--- config.mk ---
export PLATFORM = ihp-sg13g2
export DESIGN_NAME = kf76489_register_controller
export DESIGN_NICKNAME = d
export VERILOG_FILES = /design/src/rtl/kf76489_pkg.sv /design/src/rtl/kf76489_write_synchronizer.sv /design/src/rtl/kf76489_register_controller.sv
export SDC_FILE = /design/constraint.sdc
export NUM_CORES = 1
export LEC_CHECK = 0
export BUFFER_PORTS_ARGS = -buffer_cell sg13g2_buf_2
export CELL_PAD_IN_SITES_DETAIL_PLACEMENT = 1
export CELL_PAD_IN_SITES_GLOBAL_PLACEMENT = 1
export CORE_MARGIN = 20
export CORE_UTILIZATION = 48
export CTS_CLUSTER_SIZE = 6
export DETAILED_ROUTE_END_ITERATION = 8
export GPL_TIMING_DRIVEN = 1
export HOLD_SLACK_MARGIN = 0.03
export PLACE_DENSITY = 0.92
export SYNTH_ARGS = -nofsm -noshare
export SYNTH_HDL_FRONTEND = slang
export SYNTH_SLANG_ARGS = --single-unit
export TNS_END_PERCENT = 10
--- constraint.sdc ---
create_clock -name clock -period 1.5 [get_ports clock]
set_input_delay 0.225 -clock clock [delete_from_list [all_inputs] [get_ports clock]]
set_output_delay 0.225 -clock clock [all_outputs]
set_load 0.02 [all_outputs]
--- src/rtl/kf76489_pkg.sv ---
// ============================================================================
// kf76489_pkg : shared types and constants for the KF76489 register controller
// Revision    : 1.0
// ============================================================================
`default_nettype none

package kf76489_pkg;

  typedef enum logic {
    FREQ  = 1'b0,
    ATTEN = 1'b1
  } reg_type_t;

  typedef enum logic [1:0] {
    IDLE   = 2'd0,
    DECODE = 2'd1,
    STROBE = 2'd2,
    BUSY   = 2'd3
  } state_t;

  localparam logic [1:0] NOISE_CHANNEL = 2'd3;
  localparam int         LATCH_BIT     = 7;

endpackage

`default_nettype wire

--- src/rtl/kf76489_write_synchronizer.sv ---
// ============================================================================
// kf76489_write_synchronizer : CPU strobe synchroniser plus rising-edge detect
// Revision                   : 1.0
// ============================================================================
`default_nettype none

module kf76489_write_synchronizer #(
  parameter int SYNC_STAGES = 2
) (
  input  logic clock,
  input  logic reset,
  input  logic chip_enable_n_i,
  input  logic write_enable_n_i,
  output logic wr_active_o,
  output logic wr_rise_o
);

  // Each stage holds {chip_enable_n, write_enable_n}; reset to the inactive level
  logic [SYNC_STAGES-1:0][1:0] sync_q;
  logic                        wr_prev_q;
  logic                        w_wr_act;

  always_ff @(posedge clock) begin
    if (reset) begin
      sync_q    <= '1;
      wr_prev_q <= 1'b0;
    end else begin
      sync_q    <= {sync_q[SYNC_STAGES-2:0], {chip_enable_n_i, write_enable_n_i}};
      wr_prev_q <= w_wr_act;
    end
  end

  assign w_wr_act    = ~sync_q[SYNC_STAGES-1][1] & ~sync_q[SYNC_STAGES-1][0];
  assign wr_active_o = w_wr_act;
  assign wr_rise_o   = w_wr_act & ~wr_prev_q;

endmodule

`default_nettype wire

--- src/rtl/kf76489_register_controller.sv ---
// ============================================================================
// kf76489_register_controller : CPU write sequencer / SN76489 byte decoder
// Option : KF76489_DATA_BYTE_ATTEN_EN enables data-byte attenuation/noise writes
// Revision : 1.0
// ============================================================================
`default_nettype none

module kf76489_register_controller
  import kf76489_pkg::*;
#(
  parameter int READY_CYCLES = 32,
  parameter int SYNC_STAGES  = 2
) (
  input  logic       clock,
  input  logic       reset,
  input  logic       clock_enable,
  input  logic       chip_enable_n,
  input  logic       write_enable_n,
  input  logic [7:0] data_bus_in,
  output logic       ready,
  output logic [7:0] internal_data_bus,
  output logic [2:0] write_frequency_h,
  output logic [2:0] write_frequency_l,
  output logic [3:0] write_attenuation,
  output logic       write_noise
);

`ifdef KF76489_DATA_BYTE_ATTEN_EN
  localparam logic DATA_BYTE_EXT = 1'b1;
`else
  localparam logic DATA_BYTE_EXT = 1'b0;
`endif
  localparam logic [7:0] BUSY_LAST = 8'(READY_CYCLES - 1);

  state_t     state_q, state_d;
  logic [7:0] data_q;
  logic [1:0] latch_ch_q, latch_ch_d;
  reg_type_t  latch_type_q, latch_type_d;
  logic [7:0] busy_cnt_q, busy_cnt_d;
  logic [7:0] bus_q, bus_d;
  logic [2:0] freq_h_q, freq_h_d;
  logic [2:0] freq_l_q, freq_l_d;
  logic [3:0] atten_q, atten_d;
  logic       noise_q, noise_d;
  logic       w_wr_rise;
  logic       w_is_latch;
  logic       w_apply_ext;

  kf76489_write_synchronizer #(
    .SYNC_STAGES(SYNC_STAGES)
  ) u_sync (
    .clock           (clock),
    .reset           (reset),
    .chip_enable_n_i (chip_enable_n),
    .write_enable_n_i(write_enable_n),
    .wr_active_o     (),
    .wr_rise_o       (w_wr_rise)
  );

  assign w_is_latch  = data_q[LATCH_BIT];
  assign w_apply_ext = w_is_latch | DATA_BYTE_EXT;

  always_ff @(posedge clock) begin
    if (reset) begin
      state_q      <= IDLE;
      data_q       <= 8'h00;
      latch_ch_q   <= 2'd0;
      latch_type_q <= FREQ;
      busy_cnt_q   <= 8'd0;
      bus_q        <= 8'h00;
      freq_h_q     <= 3'b000;
      freq_l_q     <= 3'b000;
      atten_q      <= 4'b0000;
      noise_q      <= 1'b0;
    end else begin
      state_q      <= state_d;
      latch_ch_q   <= latch_ch_d;
      latch_type_q <= latch_type_d;
      busy_cnt_q   <= busy_cnt_d;
      bus_q        <= bus_d;
      freq_h_q     <= freq_h_d;
      freq_l_q     <= freq_l_d;
      atten_q      <= atten_d;
      noise_q      <= noise_d;
      if (state_q == IDLE && w_wr_rise) begin
        data_q <= data_bus_in;
      end
    end
  end

  always_comb begin
    state_d      = state_q;
    latch_ch_d   = latch_ch_q;
    latch_type_d = latch_type_q;
    busy_cnt_d   = busy_cnt_q;
    bus_d        = bus_q;
    freq_h_d     = 3'b000;
    freq_l_d     = 3'b000;
    atten_d      = 4'b0000;
    noise_d      = 1'b0;

    case (state_q)
      IDLE: begin
        if (w_wr_rise) state_d = DECODE;
      end
      DECODE: begin
        state_d = STROBE;
        if (w_is_latch) begin
          latch_ch_d   = data_q[6:5];
          latch_type_d = reg_type_t'(data_q[4]);
        end
        // Strobes are registered here so they appear one cycle later, in STROBE
        if (latch_type_d == ATTEN) begin
          if (w_apply_ext) begin
            bus_d   = {data_q[3:0], 4'h0};
            atten_d = 4'b0001 << latch_ch_d;
          end
        end else if (latch_ch_d == NOISE_CHANNEL) begin
          if (w_apply_ext) begin
            bus_d   = {1'b0, data_q[2:0], 4'h0};
            noise_d = 1'b1;
          end
        end else if (w_is_latch) begin
          bus_d    = {data_q[3:0], 4'h0};
          freq_h_d = 3'b001 << latch_ch_d;
        end else begin
          bus_d    = {data_q[5:0], 2'b00};
          freq_l_d = 3'b001 << latch_ch_d;
        end
      end
      STROBE: begin
        state_d    = BUSY;
        busy_cnt_d = 8'd0;
      end
      BUSY: begin
        if (clock_enable) begin
          if (busy_cnt_q == BUSY_LAST) begin
            busy_cnt_d = 8'd0;
            state_d    = IDLE;
          end else begin
            busy_cnt_d = busy_cnt_q + 8'd1;
          end
        end
      end
      default: state_d = IDLE;
    endcase
  end

  assign ready             = (state_q == IDLE);
  assign internal_data_bus = bus_q;
  assign write_frequency_h = freq_h_q;
  assign write_frequency_l = freq_l_q;
  assign write_attenuation = atten_q;
  assign write_noise       = noise_q;

endmodule

`default_nettype wire
# Word level (Yosys, flattened, before mapping)
# Cells that the tools add are included.
dict set report totals {
  ff_bits 45
  input_bits 13
  output_inout_bits 20
  wordCells 62
}
dict set report classes {
  n_addsub 1
  n_eq_ne 10
  shifts 2
  n_mux 17
  n_bitwise 9
  n_reduce_logical 10
}
# op n
set ops {}
lappend ops {{$mux W8} 7}
lappend ops {{$pmux W8 S2} 1}
lappend ops {{$mux W2} 5}
lappend ops {{$reduce_or A5 Y1} 2}
lappend ops {{$add A8 B1 Y8 const B} 1}
lappend ops {{$eq A8 B5 Y1 const B} 1}
lappend ops {{$ne A2 B2 Y1 const B} 4}
lappend ops {{$pmux W2 S4} 1}
lappend ops {{$reduce_or A4 Y1} 2}
lappend ops {{$not A1 Y1} 7}
lappend ops {{$eq A2 B2 Y1 const B} 3}
lappend ops {{$reduce_and A3 Y1} 2}
lappend ops {{$shl A1 B2 Y4 const A} 1}
lappend ops {{$mux W1} 3}
lappend ops {{$shl A1 B2 Y3 const A} 1}
lappend ops {{$and A1 B1 Y1} 2}
lappend ops {{$eq A2 B1 Y1 const B} 1}
lappend ops {{$logic_not A2 Y1} 1}
lappend ops {{$ne A2 B1 Y1 const B} 1}
lappend ops {{$reduce_and A2 Y1} 1}
lappend ops {{$reduce_bool A2 Y1} 1}
lappend ops {{$logic_and A1 B1 Y1} 1}

# Longest topological paths before layout
# Gate-level depths: netlist (run 1).
dict set report logic_depth {
  word_depth 5
  ltp_mapped 5
}

# Hierarchy
# From an unflattened synthesis (run 1), not the netlist that was laid out.
dict set report unflattened {
  cells_unflattened 218
  hier_area_um2 3770.2
}
# module instances cells_per_inst area_each_um2 seq_area_each_um2
set modules_own_cells {}
lappend modules_own_cells {kf76489_register_controller 1 205 3441.8 1861.6}
lappend modules_own_cells {kf76489_write_synchronizer 1 13 328.4 244.9}

# Least setup slack after synthesis (run 1)
# No wires, ideal clock.
dict set report synth_path {
  path_kind {reg-to-reg}
  from {register state_q[1]}
  to {register data_q[5]}
  arrival_ps 768
  path_slack_ps 606
  path_stages_with_launch 6
  synth_period_minus_slack_ps 894
  cell_sequence {dfrbpq_1 nor2_1 and2_1 buf_2 nand2_1 a21oi_1}
}
dict set report synth_between {
  elab_chain_cells 2
}
# element line_no
set synth_lines {}
lappend synth_lines {{from (decl)} kf76489_register_controller.sv:35} ;# state_t state_q, state_d;
lappend synth_lines {{from (signal assigned)} kf76489_register_controller.sv:76} ;# state_q <= state_d;
lappend synth_lines {{$logic_not A2 Y1} -}
lappend synth_lines {{named net ready} kf76489_register_controller.sv:20} ;# output logic ready,
lappend synth_lines {{$logic_and A1 B1 Y1} kf76489_register_controller.sv:85} ;# if (state_q == IDLE && w_wr_rise) begin
lappend synth_lines {{to (signal assigned)} kf76489_register_controller.sv:86} ;# data_q <= data_bus_in;
lappend synth_lines {{to (decl)} kf76489_register_controller.sv:36} ;# logic [7:0] data_q;
# The timed path passes the listed nets, and every way through them passes these cells.
# A chain may end at the register's enable or synchronous reset.

# Final worst setup path (run 1)
dict set report layout_path {
  from {register busy_cnt_q[0]}
  to {register busy_cnt_q[6]}
}
dict set report layout_between {
  elab_chain_cells 4
}
# element line_no
set layout_lines {}
lappend layout_lines {{from (decl)} kf76489_register_controller.sv:39} ;# logic [7:0] busy_cnt_q, busy_cnt_d;
lappend layout_lines {{from (signal assigned)} kf76489_register_controller.sv:79} ;# busy_cnt_q <= busy_cnt_d;
lappend layout_lines {{$add A8 B1 Y8 / $eq A8 B5 Y1 (equally long branches)} {kf76489_register_controller.sv:141, kf76489_register_controller.sv:137}}
lappend layout_lines {{$mux W8 (*)} kf76489_register_controller.sv:137} ;# if (busy_cnt_q == BUSY_LAST) begin
lappend layout_lines {{$mux W8 (*)} kf76489_register_controller.sv:136} ;# if (clock_enable) begin
lappend layout_lines {{$pmux W8 S2 (*)} kf76489_register_controller.sv:102} ;# case (state_q)
# Every way passes the cells marked *; elsewhere a longest branch is shown, timed or not. The select of a mux whose other input is x is not followed.

==> flow_summary.ini, run 1 <==
[run_status]
outcome = complete, no violations

[setup_path]
crit_path_end_kind = register
crit_fanout = 7
critical_path.max_stage_delay_ps = 280
crit_arrival_ps = 1190
reg2regPathDepth = 4
r2r-end = busy_cnt_q[6]
path_cells = nand3_1 -> nor3_2 -> mux2_1 -> a21oi_1
startpoint_type = register
critPathKind = reg -> reg
cp.required_ps = 1610
reg2reg_from = busy_cnt_q[0]
rrSetupSlack_ps = 410
crit_path_top_delay_cell = nand3_1

[pwr]
power_switching_uw = 291
vdd_drop_max_mv = 4.45
power_uw = 2090
seqPwrFrac_pct = 74.4
swShare_pct = 14.0
pwr-share-clk_pct = 23.0
pwr-share-comb_pct = 2.7
p_per_area_mw_per_mm2 = 473
p_leak_uw = 0.162
intPower_uw = 1790

[routing]
routed_wl_um = 6370
viasPerCell = 5.18
ant_nets = 0
first_iter_violations = 43
via_count = 1570
wl_per_cell_um = 21.0
drc = 0
drt_pre_antenna_iters = 4

[die]
coreArea_sq_mm = 0.00730
fp.dieW_um = 128
fp.dieH_um = 128
dieArea_sq_mm = 0.0164
initial_utilization_pct = 50.9
pin_count = 33
nWellTaps = 0
fp-row-count = 22

[clocking]
cts.repair.resized = 0
insertion_delay_ps = 230
clk_path_buf_depth = 2
cts.reportedPaths.clkPinSlew_ps = 50
cts_tree = done
root_buffer = buf_4
cts_made_buffers = 9
clock-sinks = 43
post-cts-setup-buffers = 0
hold_buffers = 0
htreeDepth = 3

[timing]
final-max-slew-violation-count = 0
drv_fanout = 0
finalHoldViolations = 0
fmax_ghz = 0.921
min_period_ps = 1090
final.period_utilization_pct = 72.4
setup_viol = 0
tns_ps = 0
hold-worst-slack_ps = 168
rsz0062_at_grt = false
relSlewSlack_pct = 88.4
worst_slew_pin_slew_ps = 291
fin_worst_skew_ps = 6.63

[grt]
grtUsageTotal_pct = 5.65
grt_overflow_total = 0
grt_max_degree = 9
grt_pass1_wl_um = 10100
grt_pass1_vias = 1682
antenna_found_initial = 0

[layout]
final-instance-count-excl-fill = 303
n_antenna_cell = 0
utilization_pct = 60.3
nNetsFinal = 313
n_fill_cell = 521
drive_above_1_share_pct = 15.5
area_growth_pct = 18.4

[synthesis]
yosys-top-cells-area = dfrbpq_1 (57%), nand2_1 (7.8%), a21oi_1 (5.9%)
synth.distinct_cells = 32
syn_inst = 219
post-synth-top-area-cell = dfrbpq_1
synthesis.area_sq_mm = 0.00372
avgSynthCellArea_sq_um = 17.0
ys_warn_count = 1
synth_top_area_share_pct = 56.6
synth_sequential_area_ratio_pct = 56.6
ys_seq_elements = 43

[placement]
placed_cells = 289
dp_hpwl_um = 4990
io_buffers = 30
place_congestion = 0.475

[hold_path]
hold_end = u_sync.sync_q[0]
hp-start = write_enable_n
hold_depth = 2
worstHoldPathType = in -> reg

[job]
drv_cap = 0
==> cell usage after synthesis <==
library cell and instances:
buf_1 5, a21oi_2 1, tielo 1, buf_2 3, nand2b_1 2, nand2_1 40
nand2_2 1, nor2b_1 8, or2_2 1, nor2_1 16, tiehi 1, and2_1 5
mux2_2 1, nand4_1 3, o21ai_1 8, dfrbpq_1 43, inv_1 8, a221oi_1 2
inv_2 1, nor3_1 3, or2_1 7, a21oi_1 24, nor4_2 1, nand3b_1 3
nand3_1 10, a21o_1 3, mux2_1 4, nor4_1 1, buf_4 4, or4_1 1
a22oi_1 6, nor3_2 2
==> state kept, by name, summed over array words and instances (netlist names), 2 cells and up <==
register and flops:
busy_cnt_q 8, data_q 8, internal_data_bus 6, latch_ch_q 2, state_q 2, u_sync.sync_q 4, write_attenuation 4, write_frequency_h 3
write_frequency_l 3
==> layout make-up <==
| cell class | count | area (sq um) | share of cell area, % |
|---|---|---|---|
| Tie cell | 45 | 327 | 7.41 |
| Multi-Input combinational cell | 153 | 1430 | 32.4 |
| Sequential cell | 43 | 2110 | 47.8 |
| Clock inverter | 5 | 27.2 | 0.618 |
| Clock buffer | 9 | 131 | 2.97 |
| Timing Repair Buffer | 39 | 337 | 7.66 |
| Inverter | 9 | 50.8 | 1.15 |
==> cells by family after synthesis <==
| logic type | synth area share [%] |
|---|---|
| buffers and inverters | 4.63 |
| other | 0.390 |
| DFF | 56.6 |
| and+or+nand+nor | 24.1 |
| muxes | 2.49 |
| AOI/OAI and AO/OA | 11.8 |
==> power groups by stage <==
stage / clock (uW) / sequential (uW) / combinational (uW)
2_1_floorplan: 0 / 1570 / 34.5
3_3_place_gp: 0 / 1570 / 53.1
3_5_place_dp: 0 / 1570 / 53.9
4_1_cts: 501 / 1550 / 54.2
5_1_grt: 548 / 1550 / 64.0
6_report: 479 / 1550 / 55.9
==> through the flow <==
stage          instance area (sq um)  worst slack [ps]
2_1_floorplan                   4030               606
3_3_place_gp                    4250               379
3_5_place_dp                    4250               358
4_1_cts                         4410               406
5_1_grt                         4410               310
6_report                        4410               414
==> worst max path at each step <==
stage / start / to / slack, ps / depth (start not counted)
floorplan: state_q[1] / data_q[5] / 610 / 5
global placement: clock_enable / busy_cnt_q[4] / 380 / 5
detailed placement: clock_enable / busy_cnt_q[6] / 360 / 5
CTS: busy_cnt_q[1] / busy_cnt_q[6] / 410 / 4
global route: busy_cnt_q[1] / busy_cnt_q[6] / 310 / 4
finish: busy_cnt_q[0] / busy_cnt_q[6] / 410 / 4
==> cell usage in the layout, fill, tap and decap left out, types with 2 or more instances in the layout <==
cell,instances
dfrbpq_1,43
tiehi,43
nand2_1,40
buf_2,30
a21oi_1,24
nor2_1,16
inv_1,13
nand3_1,10
buf_4,9
buf_1,9
nor2b_1,8
o21ai_1,8
or2_1,7
a22oi_1,6
and2_1,5
mux2_1,4
nand4_1,3
nand3b_1,3
nor3_1,3
a21o_1,3
nor3_2,2
nand2b_1,2
a221oi_1,2
tielo,2
==> metal layers <==
metal | part of all wire [%] | GRT usage (%) | wire length (um)
Metal2 | 60 | 15.6 | 3790
Metal3 | 39 | 7.97 | 2500
Metal4 | 1.1 | 0 | 72
Metal5 | 0 | 0 | 0
==> critical path: cells and delay by family (launching register included) <==
kind,cells,cell delay [ps]
muxes,1,190
AOI/OAI and AO/OA,1,70
and+or+nand+nor,2,460
DFF,1,240
No activity file was read; power rests on OpenSTA's default activity.
==> run 2: changes to the inputs <==
--- a/config.mk
+++ b/config.mk
@@ -9,12 +9,12 @@
 export CELL_PAD_IN_SITES_DETAIL_PLACEMENT = 1
 export CELL_PAD_IN_SITES_GLOBAL_PLACEMENT = 1
 export CORE_MARGIN = 20
-export CORE_UTILIZATION = 48
+export CORE_UTILIZATION = 45
 export CTS_CLUSTER_SIZE = 6
 export DETAILED_ROUTE_END_ITERATION = 8
 export GPL_TIMING_DRIVEN = 1
 export HOLD_SLACK_MARGIN = 0.03
-export PLACE_DENSITY = 0.92
+export PLACE_DENSITY = 0.87
 export SYNTH_ARGS = -nofsm -noshare
 export SYNTH_HDL_FRONTEND = slang
 export SYNTH_SLANG_ARGS = --single-unit
==> constraint.sdc (replaced) <==
create_clock -name clock -period 1 [get_ports clock]
set_input_delay 0.15 -clock clock [delete_from_list [all_inputs] [get_ports clock]]
set_output_delay 0.15 -clock clock [all_outputs]
set_load 0.02 [all_outputs]
==> run 2 against run 1 <==
  * Register-to-register slack worse by 350 ps
  * Clock skew down 1.2 ps
  * Sequential power up 50%
  * Utilization down 3.3 points
  * Flip-flop and latch count unchanged
  * Via count up 2.7%
  * Worst hold slack worse by 85 ps
  * Final area up 2.1%
  * Power up 51%
  * Count of clock-buffer cells in the layout unchanged
  * Global-route usage down 0.22 points
  * Wire length up 1.6%
  * Largest cell class unchanged
==> flow_summary.ini, run 2 (synthesized netlist as in run 1, its figures left out) <==
[run_status]
outcome = complete, no violations

[setup_path]
cp.required_ps = 850
path_cells = buf_1 -> nor2_2 -> buf_2 -> buf_2
cp_top_family = buffers and inverters
crit_arrival_ps = 780
crit_path_top_delay_cell = dfrbpq_2
crit_fanout = 5
startpoint_type = register
path_buf_inv = 3
cp_common_cell = buf_2
crit_path_end_kind = output pin
critPathKind = reg -> out
critical_path.max_stage_delay_ps = 200

[die]
fp.dieW_um = 131
fp-row-count = 23
dieArea_sq_mm = 0.0171
initial_utilization_pct = 47.2
coreArea_sq_mm = 0.00789
nWellTaps = 0
fp.dieH_um = 131
pin_count = 33

[routing]
wl_per_cell_um = 20.8
drt_pre_antenna_iters = 4
wl_metal4_um = 39
via_count = 1612
metal3_length_um = 2590
viasPerCell = 5.18
drc = 0
first_iter_violations = 70
ant_nets = 0
wl_metal2_um = 3840
routed_wl_um = 6470

[job]
drv_cap = 0

[clocking]
post-cts-setup-buffers = 0
htreeDepth = 3
clk_path_buf_depth = 2
cts_tree = done
root_buffer = buf_4
cts.reportedPaths.clkPinSlew_ps = 50
clock-sinks = 43
cts_made_buffers = 9
insertion_delay_ps = 230

[grt]
antenna_found_initial = 0
grtUsageTotal_pct = 5.43
grt_pass1_wl_um = 10400
grt_overflow_total = 0
grt_max_degree = 9
grt_pass1_vias = 1709

[pwr]
p_per_area_mw_per_mm2 = 700
p_leak_uw = 0.194
intPower_uw = 2700
power_switching_uw = 451
seqPwrFrac_pct = 73.9
vdd_drop_max_mv = 4.14
swShare_pct = 14.3
pwr-share-comb_pct = 2.9
pwr-share-clk_pct = 23.2

[layout]
area_growth_pct = 21.0
layout_common_cells = tiehi (43), nand2_1 (40), dfrbpq_1 (40), buf_2 (33), a21oi_1 (24)
final-instance-count-excl-fill = 311
utilization_pct = 57.1
final_common_cell = tiehi
drive_above_1_share_pct = 18.6
nNetsFinal = 321
n_antenna_cell = 0

[timing]
setup_viol = 0
finalHoldViolations = 0
relSlewSlack_pct = 92.1
worst_slew_pin_slew_ps = 198
min_period_ps = 935
fin_worst_skew_ps = 5.41
drv_fanout = 0
fmax_ghz = 1.07
rsz0062_at_grt = true
final-max-slew-violation-count = 0
final.period_utilization_pct = 93.5

[placement]
io_buffers = 30
dp_hpwl_um = 5040
placed_cells = 297
place_congestion = 0.481

[hold_path]
worstHoldPathType = in -> reg
-- run 2: changes by cell type in the layout (fill, tap and decap cells not counted), sizes merged --
cell and delta:
buf +8
-- run 2: cell type report --
type | count | area, sq um
clock buffer | 9 | 131
clock inverter | 5 | 27.2
fill | 558 | 3390
inverter | 9 | 50.8
multi-input combinational | 153 | 1440
sequential | 43 | 2110
tie | 45 | 327
timing repair buffer | 47 | 415
-- run 2: final timing paths --
check / from / endpoint / slack [ps] / depth (start not counted)
setup reg to reg: state_q[0] / write_noise / 70 / 3
hold reg to reg: u_sync.sync_q[2] / u_sync.wr_prev_q / 270 / 1
hold / removal: reset / data_q[6] / 80 / 2
setup / recovery: state_q[1] / ready / 70 / 4
-- run 2: power groups by stage --
stage | Sequential [uW] | Clock [uW] | Combinational [uW]
floorplan | 2360 | 0 | 51.8
global placement | 2350 | 0 | 84.5
detailed placement | 2360 | 0 | 86.3
CTS | 2320 | 763 | 87.2
global route | 2320 | 832 | 103
finish | 2330 | 731 | 91.0
-- run 2: stage by stage --
stage          total power, uW  TNS [ps]  hold slack (ps)  cell area, sq um  setup WS, ps
3_3_place_gp              2440         0              252              4320          72.2
6_report                  3150         0             83.1              4500          65.2
5_1_grt                   3260     -6.55             71.2              4500         -6.55
2_1_floorplan             2410         0              242              4030           106
3_5_place_dp              2440         0              258              4320          21.5
4_1_cts                   3170         0             70.7              4480          12.0
-- run 2: worst register-to-register path, delay by kind of cell (launching register included) --
family	cells	stage delay, ps
flip-flops	1	240
AND/OR/NAND/NOR	3	570
-- run 2: timing repair --
item | in CTS | in global routing
setup endpoints to repair | 1 | 10
hold buffers | 0 | 0
gates resized for setup | 1 | 7
pin swaps | 0 | 1
endpoints found under the hold margin | 0 | 0
-- run 2: layer usage --
metal,share of wire [%],vias up,GRT usage [%]
Metal1,-,907,-
Metal2,59,691,14.7
Metal3,40,14,7.94
Metal4,0.60,0,0
Metal5,0,-,0
==> run 3: changes to the inputs <==
--- a/config.mk
+++ b/config.mk
@@ -14,8 +14,10 @@
 export DETAILED_ROUTE_END_ITERATION = 8
 export GPL_TIMING_DRIVEN = 1
 export HOLD_SLACK_MARGIN = 0.03
-export PLACE_DENSITY = 0.87
+export PLACE_DENSITY = 0.86
+export SLEW_MARGIN = 25
 export SYNTH_ARGS = -nofsm -noshare
 export SYNTH_HDL_FRONTEND = slang
+export SYNTH_HIERARCHICAL = 1
 export SYNTH_SLANG_ARGS = --single-unit
 export TNS_END_PERCENT = 10
==> run 3 against run 2 <==
  * Combinational power down 2.6%
  * Non-clock buffer count up 4
  * Count of clock-buffer cells in the layout unchanged
  * Critical path type is now reg -> reg
  * Synthesized area up 1.2%
  * First-iteration DRC count up 23%
  * Sequential power about the same
==> flow_summary.ini, run 3 <==
[layout]
utilization_pct = 57.4
final-instance-count-excl-fill = 314
nNetsFinal = 324
area_growth_pct = 21.0
drive_above_1_share_pct = 18.5
n_antenna_cell = 0
final_common_cell = tiehi
layout_common_cells = tiehi (43), dfrbpq_1 (40), nand2_1 (36), buf_2 (33), a21oi_1 (23)

[routing]
metal3_length_um = 3060
wl_per_cell_um = 22.9
wl_metal2_um = 3990
drc = 0
via_count = 1693
wl_metal4_um = 132
viasPerCell = 5.39
ant_nets = 0
first_iter_violations = 86
drt_pre_antenna_iters = 4
routed_wl_um = 7180

[timing]
relSlewSlack_pct = 89.5
finalHoldViolations = 0
final-max-slew-violation-count = 0
drv_fanout = 0
tns_ps = 0
fin_worst_skew_ps = 8.90
hold-worst-slack_ps = 82.9
finalWorstSetupSlack_ps = 45.6
setup_viol = 0
final.period_utilization_pct = 95.4
fmax_ghz = 1.05
min_period_ps = 954
worst_slew_pin_slew_ps = 263
rsz0062_at_grt = true

[pwr]
seqPwrFrac_pct = 73.7
intPower_uw = 2700
swShare_pct = 14.5
vdd_drop_max_mv = 4.76
power_switching_uw = 458
pwr-share-clk_pct = 23.4
p_per_area_mw_per_mm2 = 693
pwr-share-comb_pct = 2.8
p_leak_uw = 0.192

[clocking]
hold_buffers = 0
htreeDepth = 3
post-cts-setup-buffers = 0
cts.reportedPaths.clkPinSlew_ps = 50
cts_tree = done
insertion_delay_ps = 240
root_buffer = buf_4
clock-sinks = 43
cts.repair.resized = 0
cts_made_buffers = 9
clk_path_buf_depth = 2

[setup_path]
crit_path_top_delay_cell = dfrbpq_1
cp.required_ps = 1130
rrSetupSlack_ps = 50
crit_fanout = 6
startpoint_type = register
crit_path_end_kind = register
path_cells = buf_2 -> and3_2 -> nand3_1 -> o21ai_1 -> a21o_1
critical_path.max_stage_delay_ps = 220
critPathKind = reg -> reg
crit_arrival_ps = 1080

[die]
fp-row-count = 23
fp.dieW_um = 131
initial_utilization_pct = 47.5
dieArea_sq_mm = 0.0173
fp.dieH_um = 131
nWellTaps = 0
pin_count = 33
coreArea_sq_mm = 0.00793

[grt]
grt_pass1_vias = 1839
antenna_found_initial = 0
grt_max_degree = 9
grt_pass1_wl_um = 11600
grt_overflow_total = 0
grtUsageTotal_pct = 6.08

[run_status]
outcome = complete, no violations

[synthesis]
syn_inst = 217
ys_warn_count = 4
avgSynthCellArea_sq_um = 17.3
synthesis.area_sq_mm = 0.00376

[placement]
place_congestion = 0.488
dp_hpwl_um = 5500
dpl_worst_slack_ps = 36.1
placed_cells = 300
io_buffers = 30

[job]
drv_cap = 0

[hold_path]
worstHoldPathType = in -> reg
-- run 3: cell types whose count changed in the layout (fill, tap and decap cells not counted), sizes merged, moves of 3 or more --
cell,before,now
nor2,16,8
a22oi,6,2
nand2b,2,5
o21ai,8,11
nand3,10,14
nor2b,8,5
mux2,5,2
and3,0,5
buf,56,60
nand2,41,36
or2,8,5
-- run 3: layer usage --
metal	part of all wire (%)	vias up	global-route usage [%]
Metal5	0	-	0
Metal4	1.8	0	0
Metal3	43	29	9.02
Metal2	56	731	16.2
Metal1	-	933	-
-- run 3: worst paths after layout --
path	start	endpoint	depth (start not counted)
max	state_q[1]	busy_cnt_q[3]	5
min	chip_enable_n	u_sync/sync_q[1]	2
max reg2reg	state_q[1]	busy_cnt_q[3]	5
min reg2reg	u_sync/sync_q[2]	u_sync/wr_prev_q	1
-- run 3: area by class of cell --
class                   instances  area, sq um
tie cells                      45          327
multi-input cells             152         1480
fillers                       565         3370
clock inverters                 5         27.2
repair buffers                 51          430
flip-flops and latches         43         2110
clock buffers                   9          131
inverters                       9         50.8
-- run 3: power groups by stage --
stage	clock [uW]	combinational (uW)	sequential (uW)
final	740	88.6	2330
after global routing	836	102	2320
after CTS	767	85.1	2320
after detailed placement	0	84.9	2360
after global placement	0	83.0	2360
after floorplan	0	53.8	2360
-- run 3: worst max-delay path: cells and delay by family (launching register included) --
| family | cells | cell delay, ps |
|---|---|---|
| and+or+nand+nor | 2 | 270 |
| buffers and inverters | 1 | 130 |
| AOI/OAI and AO/OA | 2 | 230 |
| DFF | 1 | 220 |
-- run 3: stage by stage --
stage	total power [uW]	cell area, sq um
global placement	2440	4370
detailed placement	2440	4370
global route	3260	4550
floorplan	2410	4070
finish	3150	4550
CTS	3180	4530
